### src/rtl/param_circular_q.sv
// rtl/param_circular_q.sv - parameterised circular FIFO with show-ahead peek, registered output and bypass
module param_circular_q #(
    parameter int WIDTH       = 32,
    parameter int DEPTH       = 8,
    parameter int AFULL_LEVEL = DEPTH - 1
) (
    input  logic                       clk,
    input  logic                       rst,
    input  logic                       flush,
    input  logic                       enq,
    input  logic [WIDTH-1:0]           in,
    input  logic                       deq,
    output logic [WIDTH-1:0]           out,
    output logic                       ready,
    output logic [WIDTH-1:0]           peek,
    output logic                       peek_valid,
    output logic                       empty,
    output logic                       full,
    output logic                       almost_full,
    output logic [$clog2(DEPTH):0]     count,
    output logic                       overflow,
    output logic                       underflow
);
    localparam int AW = $clog2(DEPTH);
    localparam int CW = AW + 1;
    localparam logic [CW-1:0] FULL_C  = CW'(DEPTH);
    localparam logic [CW-1:0] AFULL_C = CW'(AFULL_LEVEL);

    logic [WIDTH-1:0] arr [DEPTH];
    logic [AW-1:0]    front;
    logic [AW-1:0]    rear;

    logic deq_ok;
    logic enq_ok;
    logic bypass;
    logic ovf_set;
    logic unf_set;

    assign empty       = (count == '0);
    assign full        = (count == FULL_C);
    assign almost_full = (count >= AFULL_C);
    assign peek_valid  = ~empty;
    assign peek        = arr[front];

    // Bypass only exists on an empty queue, where it must not touch pointers or count.
    assign bypass  = empty & enq & deq & ~flush;
    assign deq_ok  = deq & ~empty & ~flush;
    assign enq_ok  = enq & ~flush & ~bypass & (~full | deq_ok);
    assign ovf_set = enq & ~flush & full & ~deq_ok;
    assign unf_set = deq & ~flush & empty & ~enq;

    always_ff @(posedge clk) begin
        if (enq_ok) begin
            arr[rear] <= in;
        end
    end

    always_ff @(posedge clk or posedge rst) begin
        if (rst) begin
            front     <= '0;
            rear      <= '0;
            count     <= '0;
            out       <= '0;
            ready     <= 1'b0;
            overflow  <= 1'b0;
            underflow <= 1'b0;
        end else if (flush) begin
            front     <= '0;
            rear      <= '0;
            count     <= '0;
            ready     <= 1'b0;
            overflow  <= 1'b0;
            underflow <= 1'b0;
        end else begin
            ready     <= deq_ok | bypass;
            overflow  <= ovf_set;
            underflow <= unf_set;
            if (deq_ok) begin
                out   <= arr[front];
                front <= front + 1'b1;
            end else if (bypass) begin
                out <= in;
            end
            if (enq_ok) begin
                rear <= rear + 1'b1;
            end
            case ({enq_ok, deq_ok})
                2'b10:   count <= count + 1'b1;
                2'b01:   count <= count - 1'b1;
                default: count <= count;
            endcase
        end
    end
endmodule
### config.mk
export PLATFORM = ihp-sg13g2
export DESIGN_NAME = param_circular_q
export DESIGN_NICKNAME = d
export VERILOG_FILES = /design/src/rtl/param_circular_q.sv
export SDC_FILE = /design/constraint.sdc
export NUM_CORES = 1
export LEC_CHECK = 0
export ABC_AREA = 0
export BUFFER_PORTS_ARGS = -buffer_cell sg13g2_buf_2
export CAP_MARGIN = 5
export CORE_MARGIN = 24
export CORE_UTILIZATION = 60
export CTS_BUF_LIST = sg13g2_buf_8
export DETAILED_ROUTE_END_ITERATION = 16
export HOLD_SLACK_MARGIN = 0.15
export PLACE_DENSITY = 0.9
export SLEW_MARGIN = 15
export SYNTH_ARGS = -nofsm -noshare
export SYNTH_HDL_FRONTEND = slang
export SYNTH_SLANG_ARGS = --single-unit
### constraint.sdc
create_clock -name clk -period 1.5 [get_ports clk]
set_input_delay 0.075 -clock clk [delete_from_list [all_inputs] [get_ports clk]]
set_output_delay 0.075 -clock clk [all_outputs]
set_load 0.02 [all_outputs]
# --- Yosys cells after proc, flatten, opt, wreduce, memory -nomap -nowiden ---
# Memory sizes are Yosys's and may differ from the RTL's.
# Cells that the tools add are included.
op_classes:
  n_addsub: 4
  order_cmp: 1
  eq_ne: 3
  mux: 13
  n_bitwise: 21
  reduce_logical: 6
ops:
  columns: ["op", "n"]
  rows:
  - ["two-way mux 32 bit", 2]
  - ["AND 1 bit", 13]
  - ["two-way mux 3 bit", 4]
  - ["one-hot mux 4 bit (2 select lines)", 1]
  - ["adder 3 x 1 -> 3 bit (second input constant)", 2]
  - ["NOT 1 bit", 6]
  - ["nonzero test 2 bit", 3]
  - ["two-way mux 1 bit", 5]
  - ["adder 4 x 1 -> 4 bit (second input constant)", 1]
  - ["== test 4 bit (second input constant)", 1]
  - [">= comparator 4 x 3 -> 1 bit (second input constant)", 1]
  - ["logical NOT 4 bit", 1]
  - ["two-way mux 4 bit", 1]
  - ["subtractor 4 x 1 -> 4 bit (second input constant)", 1]
  - ["nonzero test 3 bit", 1]
  - ["== test 2 x 1 -> 1 bit (second input constant)", 1]
  - ["== test 2 bit (second input constant)", 1]
  - ["OR 1 bit", 2]
  - ["AND reduction 2 bit", 1]
totals:
  reg_bits: 45
  ram_bits: 256
  out_inout_bits: 75
  elab_cells: 56
  mem_count: 1
memory_table:
  columns: ["memory", "words", "width", "rd", "rd_clocked_by_memory_dff", "write_ports", "line", "rtl"]
  rows:
  - ["arr", 8, 32, 1, 0, 1, "29", "logic [WIDTH-1:0] arr [DEPTH];"]

# --- Longest topological paths before layout ---
# Gate-level depths: netlist of run 1.
depth:
  ltp_word: 10
  ltp_mapped: 8
  ltp_nobuf: 5

# --- Worst setup path before layout of run 1 ---
# Ideal clock, no wire load.
synth_timing:
  kind: "register -> register"
  start: "register count[2]"
  end: "register out[0]"
  setup_ps: 132
  arrival_time_ps: 1098
  slack_ps: 270
  path_stages_with_launch: 7
  synth_period_minus_slack_ps: 1230
  path_cell_list: "dfrbpq_1 -> buf_16 -> or4_2 -> buf_4 -> nor3_2 -> buf_8 -> a221oi_1"
synth_via:
  elab_chain_len: 6
  elab_cells_between_ends: 10
  classes_between: "mux: 1; bitwise: 6; reduce/logical: 3"
synth_lines:
  columns: ["item", "line", "rtl"]
  rows:
  - ["start: declaration", "20", "output logic [$clog2(DEPTH):0] count,"]
  - ["start signal: assignment", "88", "2'b10: count <= count + 1'b1;"]
  - ["start signal: assignment", "89", "2'b01: count <= count - 1'b1;"]
  - ["start signal: assignment", "90", "default: count <= count;"]
  - ["logical NOT 4 bit *", "39", "assign empty = (count == '0);"]
  - ["NOT 1 bit *", null, null]
  - ["via peek_valid", "16", "output logic peek_valid,"]
  - ["AND 1 bit * (2 in series)", "47", "assign deq_ok = deq & ~empty & ~flush;"]
  - ["nonzero test 2 bit (no source line)", null, null]
  - ["AND reduction 2 bit (no source line)", null, null]
  - ["end signal: assignment", "79", "out <= arr[front];"]
  - ["end signal: assignment", "82", "out <= in;"]
  - ["end: declaration", "13", "output logic [WIDTH-1:0] out,"]
# Mark *: on every way through the listed nets, which the timed path passes. The rest lies on a longest branch.
# A chain may end at the register's enable or synchronous reset.

# --- Worst setup path in the final report of run 1 ---
layout_timing:
  start: "register count[3]"
  end: "register out[5]"
layout_via:
  elab_chain_len: 6
  elab_cells_between_ends: 10
  classes_between: "mux: 1; bitwise: 6; reduce/logical: 3"
layout_lines:
  columns: ["item", "line"]
  rows:
  - ["logical NOT 4 bit *", "39"]
  - ["AND 1 bit / NOT 1 bit (equally long branches)", "46, 47"]
  - ["AND 1 bit (on tied branches) (2 in series)", "46, 47"]
  - ["nonzero test 2 bit (no source line)", null]
  - ["AND reduction 2 bit (no source line)", null]
# Every way passes the cells marked *; elsewhere a longest branch is shown, timed or not.

==> results of run 1 <==
[flip-flops by register name (all words and copies together) (netlist names)]
| name | flops |
|---|---|
| count | 4 |
| ready | 1 |
| arr | 256 |
| rear | 3 |
| underflow | 1 |
| overflow | 1 |
| out | 32 |
| front | 3 |
[Yosys cell counts (2+ instances only)]
| cell type | number | area [sq um] |
|---|---|---|
| dfrbpq_1 | 301 | 14700 |
| mux2_1 | 287 | 5210 |
| inv_1 | 69 | 376 |
| mux4_1 | 64 | 2440 |
| nor2_1 | 41 | 298 |
| buf_2 | 40 | 363 |
| a221oi_1 | 33 | 479 |
| buf_8 | 31 | 731 |
| buf_16 | 14 | 635 |
| buf_1 | 10 | 72.6 |
| buf_4 | 9 | 131 |
| nand2_1 | 9 | 65.3 |
| nand3_1 | 7 | 63.5 |
| a21oi_1 | 6 | 54.4 |
| nand3b_1 | 5 | 63.5 |
| nor2b_1 | 5 | 45.4 |
| o21ai_1 | 4 | 36.3 |
| xor2_1 | 4 | 58.1 |
| nand2b_1 | 3 | 27.2 |
| nand4_1 | 3 | 32.7 |
| nor3_1 | 3 | 27.2 |
| nor3_2 | 3 | 49.0 |
| a21o_1 | 2 | 25.4 |
| a22oi_1 | 2 | 21.7 |
| and2_1 | 2 | 18.1 |
| and3_1 | 2 | 25.4 |
| mux2_2 | 2 | 39.9 |
[kinds of logic (layout without fill, tap and decap cells)]
logic type | after synthesis | after routing | share of synthesized area (%)
AOI/OAI and AO/OA | 48 | 48 | 2.41
muxes | 353 | 353 | 29.3
buffers and inverters | 174 | 431 | 8.82
and+or+nand+nor | 89 | 89 | 3.01
xor gates and xnor gates | 5 | 5 | 0.277
other | 1 | 256 | 0.0277
DFF | 301 | 301 | 56.2
[path summary, 6_finish.rpt]
check / depth (start not counted) / endpoint / slack [ns]
worst max-delay path: 8 / out[5] / 0.02
worst min-delay path: 4 / rear[1] / 0.20
max in group asynchronous: 4 / out[18] / 0.78
worst min register to register: 2 / out[8] / 0.31
min in group asynchronous: 2 / out[4] / 0.30
worst max register to register: 8 / out[5] / 0.02
[worst register-to-register path: cells and delay by family, from the launching register on]
family	cells	stage delay (ns)
AOI/OAI and AO/OA	1	0.11
DFF	1	0.19
and+or+nand+nor	2	0.40
buffers and inverters	5	0.64
[layer usage]
metal	vias to the layer above	wire length [um]	track usage, %
Metal5	-	0	0
Metal4	0	887	0.00660
Metal3	153	20600	15.0
Metal2	4028	25300	23.2
Metal1	4550	-	-
[layout make-up]
cell class	instances	share of cell area, %
clock buffer	50	3.85
inverter	70	1.25
timing repair buffer	311	10.6
tie	256	6.07
multi-input combinational	495	30.0
sequential	301	48.2
[power by group]
| group | internal [W] | switching [W] |
|---|---|---|
| Clock | 0.00246 | 0.00198 |
| Combinational | 0.00157 | 0.00131 |
| Sequential | 0.0124 | 0.000429 |
| Total | 0.0164 | 0.00372 |
[through the flow]
| step | total power (W) | setup WS, ns | instances | hold slack (ns) |
|---|---|---|---|---|
| 2_1_floorplan | 0.0148 | 0.270 | 1226 | 0.267 |
| 3_3_place_gp | 0.0156 | -0.272 | 1378 | 0.256 |
| 3_5_place_dp | 0.0157 | -0.281 | 1378 | 0.260 |
| 4_1_cts | 0.0201 | 0.000988 | 1476 | 0.166 |
| 5_1_grt | 0.0208 | -0.0840 | 1483 | 0.200 |
| 6_report | 0.0202 | 0.0167 | 1483 | 0.202 |
[what timing repair did]
item,in CTS,in global routing
resized for setup,3,18
setup endpoints to repair,90,88
gates cloned,0,0
pin swaps,5,3
hold buffers,33,0
setup buffers,15,7
endpoints found under the hold margin,136,0
==> flow_summary.toml, run 1 <==
[worst_setup_path]
cp_cell_sequence = "buf_1, buf_2, or4_2, buf_2, nor3_2, buf_4, buf_4, a221oi_1"
start_kind = "flop"
worstPathRequired_ns = 1.64
crit_fanout = 8
crit_type = "reg -> reg"
crit_slowest_cell = "or4_2"
startpoint = "count[3]"
crit_family = "buffers and inverters"
arrival_ns = 1.63
slowest_delay_ns = 0.30
end_kind = "flop"
rr_startpoint = "count[3]"
critPathBufInv = 5

[die]
die_area_sq_mm = 0.0661
tap_cells = 0
rows = 54
die_x_um = 257
core_sq_mm = 0.0426
start_util_pct = 61.6
die_h_um = 257
io_pins = 112

[run]
cap_violations = 0

[clock_network]
cts_max_level = 3
cts_tree = "built"
clkSlewWorstSetupHoldPaths_ns = 0.03
clkLatencyLatePin_ns = 0.29
clockBufferDepth = 3
cts.sinks = 301
cts_made_buffers = 47
clockRootBuffer = "buf_8"

[grt]
track_usage_pct = 9.34
overflow = 0
grt_max_degree = 9
grt_pass1_vias = 9625
antenna_found_initial = 0
grt_pass1_wl_um = 71600

[power_and_ir_drop]
p_leak_nw = 990
ir_worst_vdd_mv = 10.4
pwr_density_cell_mw_per_mm2 = 659

[detailed_routing]
wl_per_cell_um = 31.6
vias = 8731
drc = 0
vias_per_cell = 5.89
wl_um = 46800
drt_iter0_drc = 504
detail-route-antenna-nets = 0
drt-pass1-iter-count = 4

[synth]
ys_ff_latch = 301
yosys_warnings = 1
ys_types = 37
syn_avg_cell_area_sq_um = 27.0
syn_area_sq_mm = 0.0262
synth_flop_cell = "dfrbpq_1"
seq_area_frac_synth_pct = 56.2
synth_cells = 971

[layout]
final_cell_mix = "dfrbpq_1, mux2_1, tiehi"
multi_input_comb_area_sq_mm = 0.00918
n_antenna_cell = 0
final_common_cell = "dfrbpq_1"
post-route-util_pct = 71.8
finalNetCount = 1519
drive_above_1_share_pct = 16.5
design_area_sq_mm = 0.0306
n_fill_cell = 1665
area_delta_synth_final_pct = 16.6
regArea_sq_mm = 0.0147

[status]
outcome = "finished, final reports clean"

[timing]
fanout_violations = 0
drv_slew = 0
min_period_over_period_pct = 98.9
maxSlewHeadroom_pct = 86.6
layout_min_cycle_time_ns = 1.48
hold_viol = 0
finalSetupViolations = 0
worst_clock_skew_ns = 0.0102
rsz0062_at_grt = "yes"
tns_ns = 0
max_freq_ghz = 0.674
tightest_slew_ns = 0.336

[place]
port_buffers = 111
gp_congestion = 0.518
dp_hpwl_um = 34400
placed_cell_area_sq_mm = 0.0286

[hold_path]
hold_start = "flush"
min_path_type = "in -> reg"
No activity file was read; power rests on OpenSTA's default activity.
==> run 2: changes to the inputs <==
- REMOVE_ABC_BUFFERS: default -> 1
==> run 2 against run 1 <==
Non-clock buffer count shrank 14. Register-to-register slack gained 0.04 ns. Fmax grew 2.6%. Routed wire length grew 1.3%. Combinational power is essentially flat. Hold slack lost 0.016 ns. Sequential share of layout area grew 0.40 points. Via count grew 0.42%. Cell count shrank 0.94%. Total power is essentially flat. Largest power group unchanged. Highest routed layer is now Metal5.
==> flow_summary.toml, run 2 (synthesis gave the netlist of run 1 again) <==
[timing]
hold_viol = 0
maxSlewHeadroom_pct = 87.5
fanout_violations = 0
max_freq_ghz = 0.692
min_period_over_period_pct = 96.4
worst_clock_skew_ns = 0.00814
drv_slew = 0
finalSetupViolations = 0
rsz0062_at_grt = "no"
tightest_slew_ns = 0.313
layout_min_cycle_time_ns = 1.45
tns_ns = 0
hold_slack_ns = 0.186

[power_and_ir_drop]
pwr_density_cell_mw_per_mm2 = 665
ir_worst_vdd_mv = 6.32
p_leak_nw = 1000

[clock_network]
clockRootBuffer = "buf_8"
cts_made_buffers = 47
cts.sinks = 301
cts_tree = "built"
cts_max_level = 3
clockBufferDepth = 3
clkLatencyLatePin_ns = 0.29
clkSlewWorstSetupHoldPaths_ns = 0.03

[detailed_routing]
vias_per_cell = 5.97
detail-route-antenna-nets = 0
wl_per_cell_um = 32.3
vias = 8768
drt_iter0_drc = 475
drt-metal2-wl_um = 25300
drc = 0
drt-pass1-iter-count = 5
wl_metal3_um = 21100
route.metal4.wl_um = 1010
wl_um = 47400

[die]
start_util_pct = 61.6
die_x_um = 257
die_area_sq_mm = 0.0661
core_sq_mm = 0.0426
tap_cells = 0
io_pins = 112
die_h_um = 257
rows = 54

[grt]
grt_max_degree = 9
overflow = 0
grt_pass1_vias = 9488
grt_pass1_wl_um = 71700
antenna_found_initial = 0
track_usage_pct = 9.36

[worst_setup_path]
rr_startpoint = "count[2]"
start_kind = "flop"
arrival_ns = 1.59
worstPathRequired_ns = 1.65
crit_type = "reg -> reg"
r2r_slack_ns = 0.05
end_kind = "flop"
timing.rr.end = "out[27]"
crit_fanout = 8
reg2reg_depth = 7

[layout]
finalNetCount = 1505
drive_above_1_share_pct = 16.4
top_regs = "arr (256), out (32), count (4)"
final_common_cell = "dfrbpq_1"
area_delta_synth_final_pct = 15.6
final_cell_mix = "dfrbpq_1, mux2_1, tiehi"
design_area_sq_mm = 0.0304
largest_register_ffs = 256
n_fill_cell = 1653
n_antenna_cell = 0
regMostFlops = "arr"

[place]
gp_congestion = 0.557
placed_cell_area_sq_mm = 0.0285
dp_hpwl_um = 35000
port_buffers = 111

[hold_path]
min_path_type = "in -> async"

[status]
outcome = "finished, final reports clean"

[run]
cap_violations = 0
## run 2: cell types whose count changed in the layout (fill, tap and decap cells not counted)
| cell | before | now |
|---|---|---|
| dfrbpq_2 | 0 | 2 |
| mux2_1 | 287 | 286 |
| dfrbpq_1 | 301 | 299 |
| mux2_2 | 2 | 3 |
| buf_4 | 24 | 11 |
| buf_2 | 144 | 157 |
| buf_1 | 94 | 84 |
| dlygate4sd3_1 | 33 | 35 |
| buf_8 | 66 | 60 |
## run 2: worst max path at each step
stage               cells after the start  startpoint  slack [ns]    endpoint
floorplan                               4    front[1]       -1.42     out[12]
finish                                  7    count[2]        0.05     out[27]
detailed placement                      8       flush       -0.02     out[15]
CTS                                     7    count[2]       0.003  arr[3][13]
global placement                        8       flush        0.05     out[25]
global route                            4    front[1]       0.002     peek[7]
## run 2: power by group
| group | switching (W) | total, W | internal (W) |
|---|---|---|---|
| Sequential | 0.000440 | 0.0129 | 0.0124 |
| Clock | 0.00197 | 0.00443 | 0.00246 |
| Combinational | 0.00134 | 0.00290 | 0.00156 |
## run 2: timing repair
item	4_1_cts	5_1_grt
endpoints found under the setup margin	30	159
gates resized for setup	9	12
setup buffers	0	6
endpoints found under the hold margin	101	0
pin swaps	0	3
hold buffers	35	0
gates cloned	0	0
## run 2: critical path, stage by stage, from the launching register on
cell      delay (ns)
dfrbpq_1        0.25
or4_2           0.34
inv_2           0.08
a21oi_2         0.15
buf_2           0.19
buf_1           0.14
nor2_1          0.10
a221oi_1        0.05
## run 2: per-stage QoR
step | util [%] | std cells | worst slack, ns | power [W]
finish | 71.2 | 1469 | 0.0546 | 0.0202
global route | 71.2 | 1469 | 0.00157 | 0.0208
CTS | 71.0 | 1463 | 0.00315 | 0.0202
detailed placement | 66.8 | 1378 | -0.0234 | 0.0157
global placement | 66.8 | 1378 | 0.0531 | 0.0156
floorplan | - | 1122 | -1.42 | 0.0147
## run 2: metal layers
metal | up-vias | track usage [%] | share of wire, %
Metal1 | 4517 | - | -
Metal2 | 4078 | 23.3 | 53
Metal3 | 171 | 14.9 | 44
Metal4 | 2 | 0.0594 | 2.1
Metal5 | - | 0 | 0.0084
## run 2: final cells by class
type	count	area, sq um	area share [%]
inverter	70	383	1.26
clock buffer	50	1180	3.89
multi-input combinational	495	9180	30.2
sequential	301	14700	48.6
timing repair buffer	297	3000	9.89
tie	256	1860	6.12
==> run 3: changes to the inputs <==
- CELL_PAD_IN_SITES_DETAIL_PLACEMENT: default -> 0
- CELL_PAD_IN_SITES_GLOBAL_PLACEMENT: default -> 1
- CORE_UTILIZATION: 60 -> 53
- PLACE_DENSITY: 0.9 -> 0.91
==> run 3 against run 2 <==
Core utilization fell by 8.6 points. Combinational power fell by 1%. Sequential power barely moved. First-iteration DRC count fell by 45%. Clock power barely moved. Register-to-register slack improved by 0.02 ns. Critical path depth did not move. Cell count fell by 0.27%. Sequential share of layout area fell by 0.27 points. Largest cell class unchanged. Largest power group unchanged.
==> flow_summary.toml, run 3 (synthesis gave the netlist of run 1 again) <==
[layout]
drive_above_1_share_pct = 17.1
area_delta_synth_final_pct = 16.3
final_cell_mix = "dfrbpq_1, mux2_1, tiehi"
final_common_cell = "dfrbpq_1"
regMostFlops = "arr"
n_antenna_cell = 0
fin_cells = 1465
top_regs = "arr (256), out (32), count (4)"
finalNetCount = 1501
largest_register_ffs = 256

[clock_network]
clkSlewWorstSetupHoldPaths_ns = 0.03
cts_made_buffers = 47
cts_max_level = 3
cts_tree = "built"
clockRootBuffer = "buf_8"
cts.sinks = 301
clkLatencyLatePin_ns = 0.29
clockBufferDepth = 3

[timing]
finalSetupViolations = 0
worst_clock_skew_ns = 0.00881
tightest_slew_ns = 0.246
min_period_over_period_pct = 95.0
layout_min_cycle_time_ns = 1.42
drv_slew = 0
maxSlewHeadroom_pct = 90.2
fanout_violations = 0
setup_slack_ns = 0.0751
max_freq_ghz = 0.702
hold_viol = 0

[worst_setup_path]
crit_slowest_cell = "dfrbpq_1"
startpoint = "count[2]"
slowest_delay_ns = 0.24
end_kind = "flop"
cp_cell_sequence = "nor3_2, nand3_1, buf_4, nand3_1, buf_4, buf_2, mux2_1"
worstPathRequired_ns = 1.66
rr_startpoint = "count[2]"
start_kind = "flop"
crit_type = "reg -> reg"
crit_fanout = 8
arrival_ns = 1.59

[place]
dp.cells = 1373
gp_congestion = 0.526
dp_hpwl_um = 34400
port_buffers = 111
place_ws_ns = -0.0845

[power_and_ir_drop]
share_comb_of_total_power_pct = 14.2
pwr_density_cell_mw_per_mm2 = 659
p_leak_nw = 1350
switching_share_pct = 18.2
clkPwrFrac_pct = 22.0
power.total_w = 0.0201
p_int_w = 0.0164
seq_power_share_pct = 63.8
ir_worst_vdd_mv = 11.8
p_sw_w = 0.00366

[grt]
overflow = 0
grt_pass1_wl_um = 70300
grt_max_degree = 9
grt_pass1_vias = 9631
track_usage_pct = 8.20
antenna_found_initial = 0

[die]
rows = 58
io_pins = 112
die_h_um = 271
tap_cells = 0
die_x_um = 271
start_util_pct = 53.9
core_sq_mm = 0.0487
die_area_sq_mm = 0.0732

[detailed_routing]
drt_iter0_drc = 260
drc = 0
detail-route-antenna-nets = 0
wl_per_cell_um = 31.0
vias = 8444
vias_per_cell = 5.76
drt-pass1-iter-count = 4
wl_um = 45500

[status]
outcome = "finished, final reports clean"

[run]
cap_violations = 0

[hold_path]
min_path_type = "in -> async"
## run 3: cell count changes in the layout (fill, tap and decap cells not counted)
cell | before | now
mux2_1 | 286 | 287
dfrbpq_1 | 299 | 297
dfrbpq_2 | 2 | 4
buf_1 | 84 | 72
nand2b_2 | 0 | 1
dlygate4sd2_1 | 0 | 1
nand2b_1 | 3 | 2
buf_8 | 60 | 68
buf_4 | 11 | 22
buf_2 | 157 | 145
mux2_2 | 3 | 2
## run 3: layer usage
layer	up-vias	global-route usage (%)	wire [um]	share of wire, %
Metal1	4521	-	-	-
Metal2	3854	19.4	23600	52
Metal3	69	13.9	21400	47
Metal4	0	0	448	0.99
Metal5	-	0	0	0
## run 3: power groups by stage
| stage | logic [W] | registers, W | clock network, W |
|---|---|---|---|
| floorplan | 0.00177 | 0.0129 | 0 |
| global placement | 0.00276 | 0.0129 | 0 |
| finish | 0.00286 | 0.0128 | 0.00442 |
| CTS | 0.00289 | 0.0128 | 0.00444 |
| detailed placement | 0.00281 | 0.0129 | 0 |
| global route | 0.00313 | 0.0129 | 0.00474 |
## run 3: critical path, delay by kind of cell (launching register included)
family                 cells  cell delay (ns)
DFF                        1             0.24
and+or+nand+nor            3             0.44
buffers and inverters      3             0.44
muxes                      1             0.19
## run 3: timing repair
action / CTS / global route
setup buffers: 2 / 4
setup endpoints to repair: 86 / 166
pin swaps: 1 / 2
hold buffers: 36 / 0
endpoints found under the hold margin: 88 / 0
resized for setup: 10 / 16
## run 3: cell type report
cell class | count | area, sq um
fillers | 2282 | 18200
flip-flops and latches | 301 | 14800
multi-input cells | 495 | 9180
repair buffers | 293 | 3170
tie cells | 256 | 1860
clock buffers | 50 | 1180
inverters | 70 | 383
## run 3: final timing paths
path / endpoint / slack (ns) / cells after the start
max: arr[1][11] / 0.08 / 7
min reg2reg: out[27] / 0.31 / 2
max in group asynchronous: out[9] / 0.92 / 4
min: out[17] / 0.20 / 2
max reg2reg: arr[1][11] / 0.08 / 7
min in group clk: count[1] / 0.21 / 3
## run 3: per-stage QoR
stage	hold WS (ns)	util, %	TNS (ns)	instance area [sq um]
floorplan	0.128	-	-198.74	26200
global placement	0.255	58.7	-0.0641	28600
detailed placement	0.260	58.7	-2.04	28600
CTS	0.199	62.5	0	30400
global route	0.205	62.6	-0.0545	30500
finish	0.201	62.6	0	30500
